==> config.mk <==
export PLATFORM = asap7
export DESIGN_NAME = light_scene_sequencer_flat
export DESIGN_NICKNAME = d
export VERILOG_FILES = /design/src/rtl/light_scene_sequencer_if.sv /design/src/rtl/light_scene_sequencer.sv /design/src/flat_wrapper.sv
export SDC_FILE = /design/constraint.sdc
export NUM_CORES = 1
export LEC_CHECK = 0
export BUFFER_PORTS_ARGS = -buffer_cell BUFx2_ASAP7_75t_R
export CAP_MARGIN = 20
export CORE_MARGIN = 1
export CORE_UTILIZATION = 53
export CORNER = BC
export DETAILED_ROUTE_END_ITERATION = 10
export GPL_TIMING_DRIVEN = 0
export PLACE_DENSITY = 0.81
export REMOVE_ABC_BUFFERS = 1
export SLEW_MARGIN = 10
export SYNTH_ARGS = -nofsm -noshare
export SYNTH_HDL_FRONTEND = slang
export SYNTH_SLANG_ARGS = --single-unit
==> constraint.sdc <==
# times in ps, capacitances in fF
create_clock -name CLOCK_50 -period 390 [get_ports CLOCK_50]
set_input_delay 117 -clock CLOCK_50 [delete_from_list [all_inputs] [get_ports CLOCK_50]]
set_output_delay 117 -clock CLOCK_50 [all_outputs]
set_load 10 [all_outputs]
==> src/rtl/light_scene_sequencer_if.sv <==
// Control and duty/status signals between the lighting sequencer and its environment.
// The slave modport is the sequencer's view of these signals.
interface light_scene_sequencer_if;
   logic        tick;
   logic        start;
   logic        hold;
   logic        override;
   logic [11:0] override_rgb;
   logic [3:0]  red_duty;
   logic [3:0]  green_duty;
   logic [3:0]  blue_duty;
   logic [2:0]  phase;
   logic [7:0]  day_count;

   modport slave (
      input  tick, start, hold, override, override_rgb,
      output red_duty, green_duty, blue_duty, phase, day_count
   );

   modport master (
      output tick, start, hold, override, override_rgb,
      input  red_duty, green_duty, blue_duty, phase, day_count
   );
endinterface

==> src/rtl/light_scene_sequencer.sv <==
// Day/night RGB scene sequencer: ramps 4-bit duties through RISE/DAY/SET/NIGHT on divider
// ticks, with a registered output mux that can substitute manual override duties.
module light_scene_sequencer #(
   parameter int unsigned STEP_TICKS  = 2,
   parameter int unsigned DAY_TICKS   = 8,
   parameter int unsigned NIGHT_TICKS = 4,
   parameter int unsigned NIGHT_BLUE  = 2
) (
   input logic                    CLOCK_50,
   input logic                    reset,
   light_scene_sequencer_if.slave bus
);

   typedef enum logic [2:0] {
      StIdle  = 3'd0,
      StRise  = 3'd1,
      StDay   = 3'd2,
      StSet   = 3'd3,
      StNight = 3'd4
   } phase_e;

   phase_e      state_q;
   logic [3:0]  red_q, green_q, blue_q;
   logic [3:0]  red_out_q, green_out_q, blue_out_q;
   logic [15:0] step_cnt_q;
   logic [15:0] timer_q;
   logic [7:0]  day_q;

   logic       tick_ok;
   logic       step_due;
   logic [3:0] rise_r, rise_g, rise_b;
   logic [3:0] set_r, set_g, set_b;
   logic       rise_done, set_done;

   // start is handled separately: start==0 overrides everything below reset
   assign tick_ok  = bus.tick & ~bus.hold;
   assign step_due = (step_cnt_q == 16'(STEP_TICKS - 1));

   always_comb begin
      rise_r = (red_q < 4'd15) ? red_q + 4'd1 : red_q;
      rise_g = (red_q >= 4'd8 && green_q < 4'd15) ? green_q + 4'd1 : green_q;
      rise_b = (red_q == 4'd15 && blue_q < 4'd15) ? blue_q + 4'd1 : blue_q;
      set_b  = (blue_q > 4'd0) ? blue_q - 4'd1 : blue_q;
      set_g  = (blue_q <= 4'd7 && green_q > 4'd0) ? green_q - 4'd1 : green_q;
      set_r  = (blue_q == 4'd0 && red_q > 4'd0) ? red_q - 4'd1 : red_q;
      rise_done = &{rise_r, rise_g, rise_b};
      set_done  = ~|{set_r, set_g, set_b};
   end

   always_ff @(posedge CLOCK_50 or negedge reset) begin
      if (!reset) begin
         state_q     <= StIdle;
         red_q       <= 4'd0;
         green_q     <= 4'd0;
         blue_q      <= 4'd0;
         red_out_q   <= 4'd0;
         green_out_q <= 4'd0;
         blue_out_q  <= 4'd0;
         step_cnt_q  <= 16'd0;
         timer_q     <= 16'd0;
         day_q       <= 8'd0;
      end else begin
         // Output mux samples the pre-edge internal duties, hence one cycle of latency
         if (bus.override) begin
            red_out_q   <= bus.override_rgb[11:8];
            green_out_q <= bus.override_rgb[7:4];
            blue_out_q  <= bus.override_rgb[3:0];
         end else begin
            red_out_q   <= red_q;
            green_out_q <= green_q;
            blue_out_q  <= blue_q;
         end

         if (!bus.start) begin
            state_q    <= StIdle;
            red_q      <= 4'd0;
            green_q    <= 4'd0;
            blue_q     <= 4'd0;
            step_cnt_q <= 16'd0;
            timer_q    <= 16'd0;
         end else begin
            case (state_q)
               StIdle: begin
                  state_q    <= StRise;
                  red_q      <= 4'd0;
                  green_q    <= 4'd0;
                  blue_q     <= 4'd0;
                  step_cnt_q <= 16'd0;
                  timer_q    <= 16'd0;
               end
               StRise: begin
                  if (tick_ok) begin
                     if (step_due) begin
                        step_cnt_q <= 16'd0;
                        red_q      <= rise_r;
                        green_q    <= rise_g;
                        blue_q     <= rise_b;
                        if (rise_done) begin
                           state_q <= StDay;
                           timer_q <= 16'd0;
                        end
                     end else begin
                        step_cnt_q <= step_cnt_q + 16'd1;
                     end
                  end
               end
               StDay: begin
                  if (tick_ok) begin
                     if (timer_q == 16'(DAY_TICKS - 1)) begin
                        state_q    <= StSet;
                        timer_q    <= 16'd0;
                        step_cnt_q <= 16'd0;
                     end else begin
                        timer_q <= timer_q + 16'd1;
                     end
                  end
               end
               StSet: begin
                  if (tick_ok) begin
                     if (step_due) begin
                        step_cnt_q <= 16'd0;
                        red_q      <= set_r;
                        green_q    <= set_g;
                        blue_q     <= set_b;
                        if (set_done) begin
                           state_q <= StNight;
                           timer_q <= 16'd0;
                           blue_q  <= 4'(NIGHT_BLUE);
                        end
                     end else begin
                        step_cnt_q <= step_cnt_q + 16'd1;
                     end
                  end
               end
               StNight: begin
                  if (tick_ok) begin
                     if (timer_q == 16'(NIGHT_TICKS - 1)) begin
                        state_q    <= StRise;
                        timer_q    <= 16'd0;
                        step_cnt_q <= 16'd0;
                        red_q      <= 4'd0;
                        green_q    <= 4'd0;
                        blue_q     <= 4'd0;
                        day_q      <= day_q + 8'd1;
                     end else begin
                        timer_q <= timer_q + 16'd1;
                     end
                  end
               end
               default: state_q <= StIdle;
            endcase
         end
      end
   end

   assign bus.red_duty   = red_out_q;
   assign bus.green_duty = green_out_q;
   assign bus.blue_duty  = blue_out_q;
   assign bus.phase      = state_q;
   assign bus.day_count  = day_q;

endmodule

==> src/flat_wrapper.sv <==
// flat-port wrapper written by rule: the top's interface ports become plain ports
module light_scene_sequencer_flat 
#(
   parameter int unsigned STEP_TICKS  = 2,
   parameter int unsigned DAY_TICKS   = 8,
   parameter int unsigned NIGHT_TICKS = 4,
   parameter int unsigned NIGHT_BLUE  = 2
)
  (CLOCK_50, reset, bus_tick, bus_start, bus_hold, bus_override, bus_override_rgb, bus_red_duty, bus_green_duty, bus_blue_duty, bus_phase, bus_day_count);
  light_scene_sequencer_if bus_i ();
  input logic CLOCK_50;
  input logic reset;
  input wire logic [$bits(bus_i.tick)-1:0] bus_tick;
  input wire logic [$bits(bus_i.start)-1:0] bus_start;
  input wire logic [$bits(bus_i.hold)-1:0] bus_hold;
  input wire logic [$bits(bus_i.override)-1:0] bus_override;
  input wire logic [$bits(bus_i.override_rgb)-1:0] bus_override_rgb;
  output wire logic [$bits(bus_i.red_duty)-1:0] bus_red_duty;
  output wire logic [$bits(bus_i.green_duty)-1:0] bus_green_duty;
  output wire logic [$bits(bus_i.blue_duty)-1:0] bus_blue_duty;
  output wire logic [$bits(bus_i.phase)-1:0] bus_phase;
  output wire logic [$bits(bus_i.day_count)-1:0] bus_day_count;
  assign bus_i.tick = bus_tick;
  assign bus_i.start = bus_start;
  assign bus_i.hold = bus_hold;
  assign bus_i.override = bus_override;
  assign bus_i.override_rgb = bus_override_rgb;
  assign bus_red_duty = bus_i.red_duty;
  assign bus_green_duty = bus_i.green_duty;
  assign bus_blue_duty = bus_i.blue_duty;
  assign bus_phase = bus_i.phase;
  assign bus_day_count = bus_i.day_count;
  light_scene_sequencer #(.STEP_TICKS(STEP_TICKS), .DAY_TICKS(DAY_TICKS), .NIGHT_TICKS(NIGHT_TICKS), .NIGHT_BLUE(NIGHT_BLUE)) u_core (.CLOCK_50(CLOCK_50), .reset(reset), .bus(bus_i));
endmodule
Word-level counts from Yosys, hierarchy flattened
Cells that the tools add are included.
- input bits: 18
- flip-flop bits (word level): 67
- output and inout bits: 23
- $add $sub $neg: 9
- mux-type cells: 62
- order comparisons: 8
- eq/ne operators: 22
- bitwise gates (word level): 2
- reductions and logical operators: 14
- operators by type and width (cell ; count):
    16-bit 2-to-1 mux ; 18
    4-bit 2-to-1 mux ; 27
    16-bit one-hot mux with 5 select lines ; 1
    16-bit one-hot mux with 4 select lines ; 1
    4-bit one-hot mux with 4 select lines ; 3
    3-bit 2-to-1 mux ; 11
    16-bit by 1-bit adder with 16-bit output, second input constant ; 2
    3-bit by 2-bit inequality test with 1-bit output, second input constant ; 10
    16-bit by 1-bit == test with 1-bit output, second input constant ; 1
    16-bit by 2-bit == test with 1-bit output, second input constant ; 1
    16-bit by 3-bit == test with 1-bit output, second input constant ; 1
    3-bit one-hot mux with 5 select lines ; 1
    4-bit by 1-bit adder with 4-bit output, second input constant ; 3
    4-bit by 1-bit > comparator with 1-bit output, second input constant ; 3
    4-bit < comparator, second input constant ; 3
    12-bit AND reduction ; 1
    12-bit OR reduction ; 1
    4-bit by 1-bit subtractor with 4-bit output, second input constant ; 3
    10-bit AND reduction ; 1
    9-bit AND reduction ; 1
    8-bit by 1-bit adder with 8-bit output, second input constant ; 1
    7-bit AND reduction ; 1
    3-bit by 2-bit == test with 1-bit output, second input constant ; 2
    6-bit by 1-bit inequality test with 1-bit output, second input constant ; 1
    16 further kinds ; 19

Depth between registers and ports, before layout
Gate-level depths: netlist of the first run.
- depth after elaboration: 9
- depth in mapped cells: 10
- depth with buffers taken out: 7

Least setup slack after synthesis of the first run
No wires, ideal clock.
- kind: input to register
- start: input port bus_start
- end: register u_core.day_q[7], in the netlist u_core.bus.day_count[7]
- arrival: 309.8 ps
- setup slack: 65.4 ps
- data required time: 375.2 ps
- cell stages on the path: 8
- path buffers: 1
- path through: BUFx6f > INVx1 > OR5x1 > OR5x1 > OR3x1 > OR3x1 > OR3x1 > XNOR2x2
- word-level cells in the longest chain between the ends: 1
- RTL lines (what ; line ; text):
    from (decl) ; flat_wrapper.sv:14 ; input wire logic [$bits(bus_i.start)-1:0] bus_start;
    4-bit AND reduction (no line) ; -- ;
    to (signal assigned) ; light_scene_sequencer.sv:144 ; day_q <= day_q + 8'd1;
    to (decl) ; light_scene_sequencer.sv:27 ; logic [7:0] day_q;
No other way between the ends.
A chain may end at the register's enable or synchronous reset.

Final worst setup path of the first run
- start: register u_core.blue_q[3]
- end: register u_core.timer_q[12]
- word-level cells in the longest chain between the ends: 6
- elaborated cells on any way between the ends: 18
- those cells by class: add/sub: 2; order compare: 3; eq/ne: 2; mux: 4; reduce/logical: 7
- RTL lines (what ; line ; text):
    from (decl) ; light_scene_sequencer.sv:23 ; logic [3:0] red_q, green_q, blue_q;
    from (signal assigned) ; light_scene_sequencer.sv:97 ; blue_q <= rise_b;
    from (signal assigned) ; light_scene_sequencer.sv:124 ; blue_q <= set_b;
    from (signal assigned) ; light_scene_sequencer.sv:128 ; blue_q <= 4'(NIGHT_BLUE);
    4-bit by 3-bit <= comparator with 1-bit output, or another cell as far along ; light_scene_sequencer.sv:44 ; set_g = (blue_q <= 4'd7 && green_q > 4'd0) ? green_q - 4'd1 : green_q;
    1-bit logical AND, on equally long branches ; light_scene_sequencer.sv:44, light_scene_sequencer.sv:42, light_scene_sequencer.sv:45 ;
    4-bit 2-to-1 mux, on equally long branches ; light_scene_sequencer.sv:44, light_scene_sequencer.sv:42, light_scene_sequencer.sv:45 ;
    12-bit OR reduction / 12-bit AND reduction (equally long branches) ; light_scene_sequencer.sv:47, light_scene_sequencer.sv:46 ;
    3-bit inequality test (no line) / 3-bit by 2-bit inequality test with 1-bit output (equally long branches) ; -- ;
    9-bit AND reduction (no line) (*) ; -- ;
    to (signal assigned) ; light_scene_sequencer.sv:114 ; timer_q <= timer_q + 16'd1;
    to (signal assigned) ; light_scene_sequencer.sv:146 ; timer_q <= timer_q + 16'd1;
    to (decl) ; light_scene_sequencer.sv:26 ; logic [15:0] timer_q;
Every way passes the cells marked *; elsewhere a longest branch is shown, timed or not.

==> results of run 1 <==
[synthesized netlist by cell type (2+ instances only)]
library cell,number
AND2x2,20
AND3x1,16
AND4x1,14
AND4x2,4
AND5x1,4
AO21x1,30
AO32x1,3
AOI211x1,3
AOI21x1,15
BUFx2,19
BUFx3,2
BUFx6f,7
DFFASRHQNx1,67
INVx1,46
NAND2x1,33
NAND3x1,3
NOR2x1,28
OA211x2,9
OA21x2,21
OA22x2,4
OAI21x1,14
OAI22x1,9
OR2x2,7
OR3x1,26
OR3x2,3
OR4x1,16
OR5x1,6
XNOR2x2,7
XOR2x2,4
[stage by stage]
| stage | hold WS [ps] | util [%] | setup slack [ps] |
|---|---|---|---|
| after floorplan | 40.4 | - | 59.9 |
| after global placement | 41.7 | 59.3 | 22.3 |
| after detailed placement | 42.2 | 59.3 | 22.4 |
| after CTS | 42.4 | 60.6 | 25.2 |
| after global routing | 43.9 | 60.6 | 14.0 |
| final | 43.0 | 60.6 | 19.7 |
[area by class of cell]
class / count / area [sq um] / share of cell area (%)
Clock inverter: 2 / 0.146 / 0.211
Clock buffer: 12 / 1.34 / 1.95
Tap cell: 78 / 2.27 / 3.30
Sequential cell: 67 / 25.4 / 36.8
Timing Repair Buffer: 40 / 2.92 / 4.23
Multi-Input combinational cell: 307 / 31.9 / 46.3
Tie cell: 67 / 2.93 / 4.25
Inverter: 46 / 2.01 / 2.92
[power by group through the flow]
stage	clock network (mW)	registers [mW]	logic, mW
floorplan	0	0.275	0.414
global placement	0	0.282	0.473
finish	0.171	0.279	0.480
global route	0.181	0.282	0.499
CTS	0.173	0.278	0.479
detailed placement	0	0.283	0.478
[cell usage in the layout (no fill, tap or decap), types with 6 or more instances in the layout]
master / n
OAI22x1: 9
OAI21x1: 14
OA21x2: 21
BUFx2: 41
AOI21x1: 15
OA211x2: 9
NOR2x1: 28
INVx1: 46
AND4x1: 14
DFFASRHQNx1: 67
AO21x1: 30
OR5x1: 6
OR2x2: 7
AND2x2: 20
OR4x1: 16
AND3x1: 16
TIEHIx1: 67
OR3x1: 26
BUFx4: 9
XNOR2x2: 7
NAND2x1: 33
[sequential cells by signal, summed over array words and instances, names as in the netlist]
register,cells
u_core.blue_q,4
u_core.timer_q,16
u_core.bus.green_duty,4
u_core.bus.day_count,8
u_core.step_cnt_q,16
u_core.bus.phase,3
u_core.bus.blue_duty,4
u_core.bus.red_duty,4
u_core.green_q,4
u_core.red_q,4
[logic make-up (layout without fill, tap and decap cells)]
family                 after synthesis  count (layout)  share of synthesized area (%)
AND/OR/NAND/NOR                    182             182                           27.6
flip-flops                          67              67                           40.8
XOR/XNOR                            11              11                           2.84
other                                1              67                         0.0703
AO/OA/AOI/OAI                      114             114                           20.9
buffers and inverters               76             100                           7.76
[critical path: stages, from the launching register on]
cell and delay (ps):
DFFASRHQNx1 78, AND4x2 38, OA211x2 32, OR5x1 39
OR3x1 26, AOI211x1 76, AND5x1 44, OR2x2 15
[worst min-delay path by stage]
stage,start,to,slack (ps),cells past startpoint
after global routing,u_core.timer_q[9],u_core.timer_q[9],44,1
after floorplan,u_core.timer_q[9],u_core.timer_q[9],40,1
after CTS,u_core.timer_q[5],u_core.timer_q[5],42,1
final,u_core.timer_q[5],u_core.timer_q[5],43,1
after global placement,u_core.timer_q[5],u_core.timer_q[5],42,1
after detailed placement,u_core.timer_q[5],u_core.timer_q[5],42,1
[routing by layer]
| metal | up-vias | global-route usage, % | share of wire, % |
|---|---|---|---|
| M1 | 1683 | - | - |
| M2 | 2432 | 18.7 | 36 |
| M3 | 302 | 16.6 | 51 |
| M4 | 30 | 1.97 | 10 |
| M5 | 0 | 2.43 | 2.6 |
| M6 | 0 | 0 | 0 |
| M7 | - | 0 | 0 |
==> impl_results.md, run 1 <==
- Nets@finish: 556
- Max Cap Violations: 0
- Crit path max fanout: 18
- Post-route cell area: 69.0 sq um
- Die Wd: 12.8 um
- Post-CTS Resized: 0
- FFs w/ async S/R, synth: 100%
- WL/cell: 1.73 um
- P_sw: 0.425 mW
- M2 Wirelength: 383 um
- Status: finished clean
- I/O Pins: 41
- Critical path class: flip-flop to flip-flop
- Die span in y: 12.8 um
- R2R Path Start: u_core.blue_q[3]
- Core Rows: 39
- RSZ-0062 raised after global routing: false
- Vias/cell: 7.18
- WL M4: 111 um
- Initial Util: 54.7%
- Flop pwr share: 30.0%
- # fillers: 610
- Setup crit start kind: flip-flop
- Root Buffer: BUFx4
- Cells after DPL: 605
- Placed Area: 67.5 sq um
- Final setup fails: 0
- Reg2reg setup slack: 20 ps
- CTS tree: done
- Worst Setup End Kind: flip-flop
- Clk pwr share: 18.4%
- Critical R2R Capture: u_core.timer_q[12]
- FF+latch count, synth: 67
- Vias in the first global route: 4013
- Crit path DAT: 403 ps
- Final HPWL from detailed placement: 756 um
- End of the critical path: u_core.timer_q[12]
- Post-synth top area cell: DFFASRHQNx1
- Slew headroom: 18.2%
- Ant. Diodes: 0
- Non-filler cells, final: 619
- Worst slew pin tran: 262 ps
- Design Power: 0.930 mW
- R2R depth: 7
- Vias: 4447
- First-pass GRT wire length: 1800 um
- Syn. warnings: 1
- Cell variety after synth: 40
- Core Region: 114 sq um
- Primary FF master, synth: DFFASRHQNx1
- Die footprint: 165 sq um
- Largest net degree at the start of global routing: 68
- Fraction of layout instances using a drive strength above 1: 25.5%
- Comb power frac: 51.6%
- Fmax: 2700 MHz
- Clk slew on worst S/H paths: 17 ps
- Routed wl M3: 545 um
- 1st-iter DRT viols: 103
- Largest buffer count on any clock path: 2
- Htree depth: 3
- Hold-fix buffers, CTS: 0
- Syn Inst Count: 451
- Worst Path Required: 422 ps
- Mean area per synthesized cell: 0.138 sq um
- Total setup buffers inserted after CTS: 0
- DRC viols: 0
- Internal: 0.504 mW
- Max rail drop VDD: 5120 uV
- GR Overflow Total: 0
- Minimum clock period: 370 ps
- Synth top area share: 40.8%
- DRT Pass-1 Iters: 4
- Gpl congestion: 0.563
- Layout Area Growth over Synthesis: 10.9%
- Cell Area, Synth: 62.2 sq um
- Top post-synthesis cells by area: DFFASRHQNx1, NAND2x1, AO21x1, NOR2x1, OR3x1
- Count of final hold-check violations: 0
- Clock Skew: 3.71 ps
- CTS Buf Count: 9
- Tcrit/Tclk final: 94.9%
- Worst hold-check path type: flip-flop to flip-flop
- Final WL: 1070 um
- Switching Share: 45.8%
- Clk sinks: 67
- Total global routing track utilization: 8.12%
- Pwr dens: 13500 nW/um^2
- PortBufs: 40
- Number of routed nets with antenna violations: 0
- Sequential-to-total area share from yosys stat: 40.8%
- Clock latency at the later pin of the worst-skew pair: 46 ps
- CP Launch Point: u_core.blue_q[3]
- Slew Viols, Final: 0
- TNS Setup: 0 ps
- Leak: 33.1 nW
Power figures use the tool's default switching activity.
==> run 2: changes to the inputs <==
Settings changed: CELL_PAD_IN_SITES_DETAIL_PLACEMENT set to 1, CELL_PAD_IN_SITES_GLOBAL_PLACEMENT set to 1, CORE_UTILIZATION 53 to 44, PLACE_DENSITY 0.81 to 0.85.
Clock period 390 ps to 320 ps, I/O delays scaled along.
==> run 2 against run 1 <==
Cell count up 2.1%; largest cell class unchanged; largest power group unchanged; via count increased by 0.16%; register-to-register slack lost 10 ps; critical path depth is the same; total power increased by 28%.
==> impl_results.md, run 2 (synthesis gave the netlist of run 1 again) <==
- End of the critical path: u_core.step_cnt_q[15]
- Slew headroom: 28.1% (+9.9 points)
- Highest routed metal layer: M5
- M2 Wirelength: 463 um (+21%)
- Worst Setup End Kind: flip-flop
- DRT Pass-1 Iters: 4 (unchanged)
- Routed wl M3: 639 um (+17%)
- WL M4: 87 um (-22%)
- Vias: 4454 (+0.16%)
- Gpl congestion: 0.526 (-6.7%)
- Tcrit/Tclk final: 97.0% (+2.1 points)
- Minimum clock period: 310 ps (-59.8 ps)
- Area of the multi-input gates: 31.9 sq um (unchanged)
- PortBufs: 40 (unchanged)
- Final HPWL from detailed placement: 851 um (+13%)
- Number of routed nets with antenna violations: 0 (unchanged)
- Worst hold-check path type: flip-flop to flip-flop
- Status: finished clean
- Critical path class: flip-flop to flip-flop
- Fraction of layout instances using a drive strength above 1: 26.4% (+0.87 points)
- Worst path most repeated cell: OR4x1
- Total global routing track utilization: 7.94% (-0.17 points)
- Slew Viols, Final: 0 (unchanged)
- Pwr dens: 17000 nW/um^2 (+26%)
- Die footprint: 193 sq um (+17%)
- Clk sinks: 67 (unchanged)
- Die span in y: 13.9 um (+8.2%)
- Crit path max fanout: 14 (-4)
- Root Buffer: BUFx4
- Clock Skew: 3.23 ps (-0.489 ps)
- CTS Buf Count: 9 (unchanged)
- CP Launch Point: u_core.bus.phase[1]
- Register area: 25.4 sq um (unchanged)
- Max Cap Violations: 0 (unchanged)
- CTS tree: done
- Hold-fix buffers, CTS: 0 (unchanged)
- Clk slew on worst S/H paths: 16 ps (about the same)
- Core Rows: 43 (+10%)
- Count of final hold-check violations: 0 (unchanged)
- Most frequent cells in the layout: DFFASRHQNx1, TIEHIx1, INVx1
- 1st-iter DRT viols: 159 (+54%)
- I/O Pins: 41 (unchanged)
- CP max-delay cell: DFFASRHQNx1
- GR Overflow Total: 0 (unchanged)
- RSZ-0062 raised after global routing: false
- R2R depth: 7 (unchanged)
- Final setup fails: 0 (unchanged)
- Die Wd: 13.9 um (+8.2%)
- Vias in the first global route: 4341 (+8.2%)
- Vias/cell: 7.05 (-1.9%)
- Util after Layout: 50.9% (-9.7 points)
- Design Power: 1.19 mW (+28%)
- Final WL: 1230 um (+15%)
- Htree depth: 3 (unchanged)
- First-pass GRT wire length: 2040 um (+13%)
- Ant. Diodes: 0 (unchanged)
- Worst Path Required: 353 ps (-70 ps)
- # fillers: 970 (+59%)
- Fmax: 3220 MHz (+19%)
- Cells after DPL: 613 (+1.3%)
- Crit path DAT: 343 ps (-59 ps)
- Layout Area Growth over Synthesis: 12.4%
- DRC viols: 0 (unchanged)
- Nets@finish: 561 (+0.90%)
- Setup crit start kind: flip-flop
- Crit-path cells: INVx2 -> AND4x1 -> OA31x2 -> OR4x1 -> OR4x1 -> XOR2x2 -> AND2x2
- Leak: 33.8 nW (+2.1%)
- Worst slew pin tran: 230 ps (-31.7 ps)
- WL/cell: 1.94 um (+12%)
- Largest net degree at the start of global routing: 68 (unchanged)
- Clock latency at the later pin of the worst-skew pair: 47 ps (about the same)
- Max incr delay on CP: 74 ps (-4 ps)
- Largest buffer count on any clock path: 2 (unchanged)
- Reg2reg setup slack: 10 ps (-10 ps)
- Non-filler cells, final: 632 (+2.1%)
- Max rail drop VDD: 3470 uV (-32%)
- R2R Path Start: u_core.bus.phase[1]
- Initial Util: 45.3% (-9.4 points)
- Core Region: 137 sq um (+21%)
- Critical R2R Capture: u_core.step_cnt_q[15]
run 2: changes by cell type in the layout (fill, tap and decap cells not counted), sizes merged:
cell,change
INV,-1
BUF,+6
run 2: area by class of cell:
class / count / area share (%)
Clock buffer: 13 / 2.34
Multi-Input combinational cell: 307 / 45.7
Clock inverter: 1 / 0.104
Tie cell: 67 / 4.19
Tap cell: 86 / 3.59
Sequential cell: 67 / 36.3
Inverter: 46 / 2.90
Timing Repair Buffer: 45 / 4.88
run 2: routing by layer:
metal | vias up | track usage [%]
M3 | 201 | 16.7
M2 | 2527 | 17.5
M4 | 33 | 1.74
M6 | 0 | 0
M5 | 0 | 2.80
M7 | - | 0
M1 | 1693 | -
run 2: through the flow:
stage | TNS, ps | setup slack [ps] | area, sq um | hold slack (ps)
floorplan | -110 | -10.1 | 62.3 | 40.4
finish | 0 | 9.55 | 69.9 | 43.5
CTS | 0 | 12.4 | 69.9 | 42.9
global route | 0 | 2.51 | 69.9 | 43.5
detailed placement | -556 | -41.7 | 67.7 | 42.7
global placement | -523 | -40.9 | 67.7 | 42.1
run 2: worst max-delay path, delay by kind of cell, from the launching register on:
| family | cells | cell delay, ps |
|---|---|---|
| AO/OA/AOI/OAI | 1 | 27 |
| XOR/XNOR | 1 | 26 |
| buffers and inverters | 1 | 28 |
| flip-flops | 1 | 74 |
| AND/OR/NAND/NOR | 4 | 134 |
run 2: timing repair:
action / 4_1_cts / 5_1_grt
setup endpoints to repair: 17 / 0
setup buffers: 5 / 0
gates resized for setup: 1 / 0
run 2: how the worst min path moves through the flow:
stage	startpoint	endpoint	cells after the start
after global placement	u_core.timer_q[9]	u_core.timer_q[9]	1
after CTS	u_core.timer_q[5]	u_core.timer_q[5]	1
after floorplan	u_core.timer_q[9]	u_core.timer_q[9]	1
final	u_core.timer_q[5]	u_core.timer_q[5]	1
after detailed placement	u_core.timer_q[5]	u_core.timer_q[5]	1
after global routing	u_core.timer_q[5]	u_core.timer_q[5]	1
run 2: power by group:
| group | switching, mW | leakage [nW] | internal, mW |
|---|---|---|---|
| sequential | 0.0781 | 7.07 | 0.263 |
| clock | 0.110 | 1.39 | 0.128 |
| combinational | 0.346 | 25.3 | 0.262 |
==> run 3: changes to the inputs <==
Settings changed: PLACE_DENSITY 0.85 to 0.82.
==> run 3 against run 2 <==
Count of clock-buffer cells in the layout up 2; sequential share of layout area up 0.053 points; flip-flop and latch count unchanged; clock skew up 0.10 ps; clock power down 3%; total power down 1.1%; combinational power down 0.8%; sequential power about the same; maximum frequency down 0.53%; first-iteration DRC count down 21%; final area down 0.15%; non-clock buffer count down 1; largest power group unchanged.
==> impl_results.md, run 3 (synthesis gave the netlist of run 1 again) <==
- Clock latency at the later pin of the worst-skew pair: 47 ps (about the same)
- Count of final hold-check violations: 0 (unchanged)
- I/O Pins: 41 (unchanged)
- WL/cell: 1.94 um (-0.16%)
- Die footprint: 193 sq um (unchanged)
- Clk slew on worst S/H paths: 16 ps (about the same)
- Max rail drop VDD: 3710 uV (+7.1%)
- CTS tree: done
- RSZ-0062 raised after global routing: false
- Fmax: 3200 MHz (-0.53%)
- TNS Setup: 0 ps (unchanged)
- DRC viols: 0 (unchanged)
- Clock Skew: 3.33 ps (+0.104 ps)
- Largest buffer count on any clock path: 2 (unchanged)
- Slew Viols, Final: 0 (unchanged)
- Minimum clock period: 312 ps (+1.65 ps)
- Core Region: 137 sq um (unchanged)
- Worst hold-check path type: flip-flop to flip-flop
- Placed Area: 67.7 sq um (unchanged)
- Total global routing track utilization: 8.15% (+0.21 points)
- Initial Util: 45.3% (unchanged)
- Hold-fix buffers, CTS: 0 (unchanged)
- Slew headroom: 26.3% (-1.8 points)
- Die span in y: 13.9 um (unchanged)
- Gpl congestion: 0.522 (-0.76%)
- Register area: 25.4 sq um (unchanged)
- Setup crit start kind: flip-flop
- Worst slew pin tran: 236 ps (+5.75 ps)
- Leak: 33.6 nW (-0.49%)
- Tcrit/Tclk final: 97.5% (+0.52 points)
- Status: finished clean
- DP Worst Slack: -41.0 ps (+0.690 ps)
- # fillers: 973 (+0.31%)
- Layout Area Growth over Synthesis: 12.2%
- R2R depth: 8 (+1)
- First-pass GRT wire length: 2080 um (+1.9%)
- Critical path class: flip-flop to flip-flop
- Largest net degree at the start of global routing: 68 (unchanged)
- Worst Setup End Kind: flip-flop
- Ant. Diodes: 0 (unchanged)
- CTS Buf Count: 9 (unchanged)
- Vias: 4467 (+0.29%)
- GR Overflow Total: 0 (unchanged)
- Area of the multi-input gates: 31.9 sq um (unchanged)
- Pwr dens: 16800 nW/um^2 (-0.97%)
- Max Cap Violations: 0 (unchanged)
- Die Wd: 13.9 um (unchanged)
- Root Buffer: BUFx4
- Cells after DPL: 613 (unchanged)
- Crit path DAT: 346 ps (+2 ps)
- Final worst-path setup slack: 7.90 ps (-1.65 ps)
- Worst Path Required: 354 ps (about the same)
- Htree depth: 3 (unchanged)
- Number of routed nets with antenna violations: 0 (unchanged)
- Hold Path Depth: 1 (unchanged)
- Crit path max fanout: 13 (-1)
- Nets@finish: 560 (-0.18%)
- Clk sinks: 67 (unchanged)
- Vias in the first global route: 4341 (unchanged)
- Most frequent cells in the layout: DFFASRHQNx1, TIEHIx1, INVx1
- Fraction of layout instances using a drive strength above 1: 26.5% (+0.13 points)
- Design Power: 1.17 mW (-1.1%)
- PortBufs: 40 (unchanged)
- Vias/cell: 7.06 (+0.13%)
- Final WL: 1230 um (unchanged)
- DRT Pass-1 Iters: 4 (unchanged)
- Final HPWL from detailed placement: 862 um (+1.2%)
- 1st-iter DRT viols: 126 (-21%)
- Non-filler cells, final: 633 (+0.16%)
- Post-route cell area: 69.8 sq um (-0.15%)
- Final setup fails: 0 (unchanged)
- Core Rows: 43 (unchanged)
==> run 3: cell types whose count changed in the layout (fill, tap and decap cells not counted) <==
cell    change
BUFx3       -1
BUFx2       +3
BUFx12      -1
==> run 3: worst max-delay path, stage by stage, from the launching register on <==
cell	delay [ps]
DFFASRHQNx1	77
AND4x2	38
OA211x2	32
OR5x1	39
OR3x1	27
AOI211x1	14
BUFx6f	19
AND5x1	31
OR2x2	15
==> run 3: final cells by class <==
class | instances | share of cell area [%]
repair buffers | 44 | 4.76
flip-flops and latches | 67 | 36.4
multi-input cells | 307 | 45.8
clock buffers | 15 | 2.32
tie cells | 67 | 4.20
inverters | 46 | 2.90
well taps | 86 | 3.59
clock inverters | 1 | 0.104
==> run 3: routing by layer <==
layer	vias up	track usage [%]	wire length, um
M6	0	0	0
M1	1693	-	-
M2	2562	18.1	475
M4	32	1.70	80
M7	-	0	0
M3	180	16.8	630
M5	0	3.27	40
==> run 3: worst paths after layout <==
| check | startpoint | end | slack (ps) |
|---|---|---|---|
| setup / recovery | u_core.blue_q[3] | u_core.timer_q[12] | 8 |
| hold / removal | u_core.timer_q[9] | u_core.timer_q[9] | 43 |
| setup reg to reg | u_core.blue_q[3] | u_core.timer_q[12] | 8 |
| hold reg to reg | u_core.timer_q[9] | u_core.timer_q[9] | 43 |
| max in group asynchronous | reset | u_core.step_cnt_q[10] | 177 |
| min in group asynchronous | reset | u_core.bus.day_count[7] | 88 |
==> run 3: stage by stage <==
step | util [%] | hold WS [ps]
floorplan | - | 40.4
global placement | 49.3 | 42.2
detailed placement | 49.3 | 42.3
CTS | 50.9 | 42.6
global route | 50.9 | 43.2
finish | 50.9 | 42.8
==> run 3: power breakdown <==
group / switching, mW / internal [mW]
clock network: 0.111 / 0.119
registers: 0.0775 / 0.263
logic: 0.345 / 0.259
total: 0.534 / 0.641
==> run 3: what timing repair did <==
action	in CTS	in global routing
setup endpoints to repair	18	0
setup buffers	4	0
endpoints found under the hold margin	0	0
resized for setup	1	0
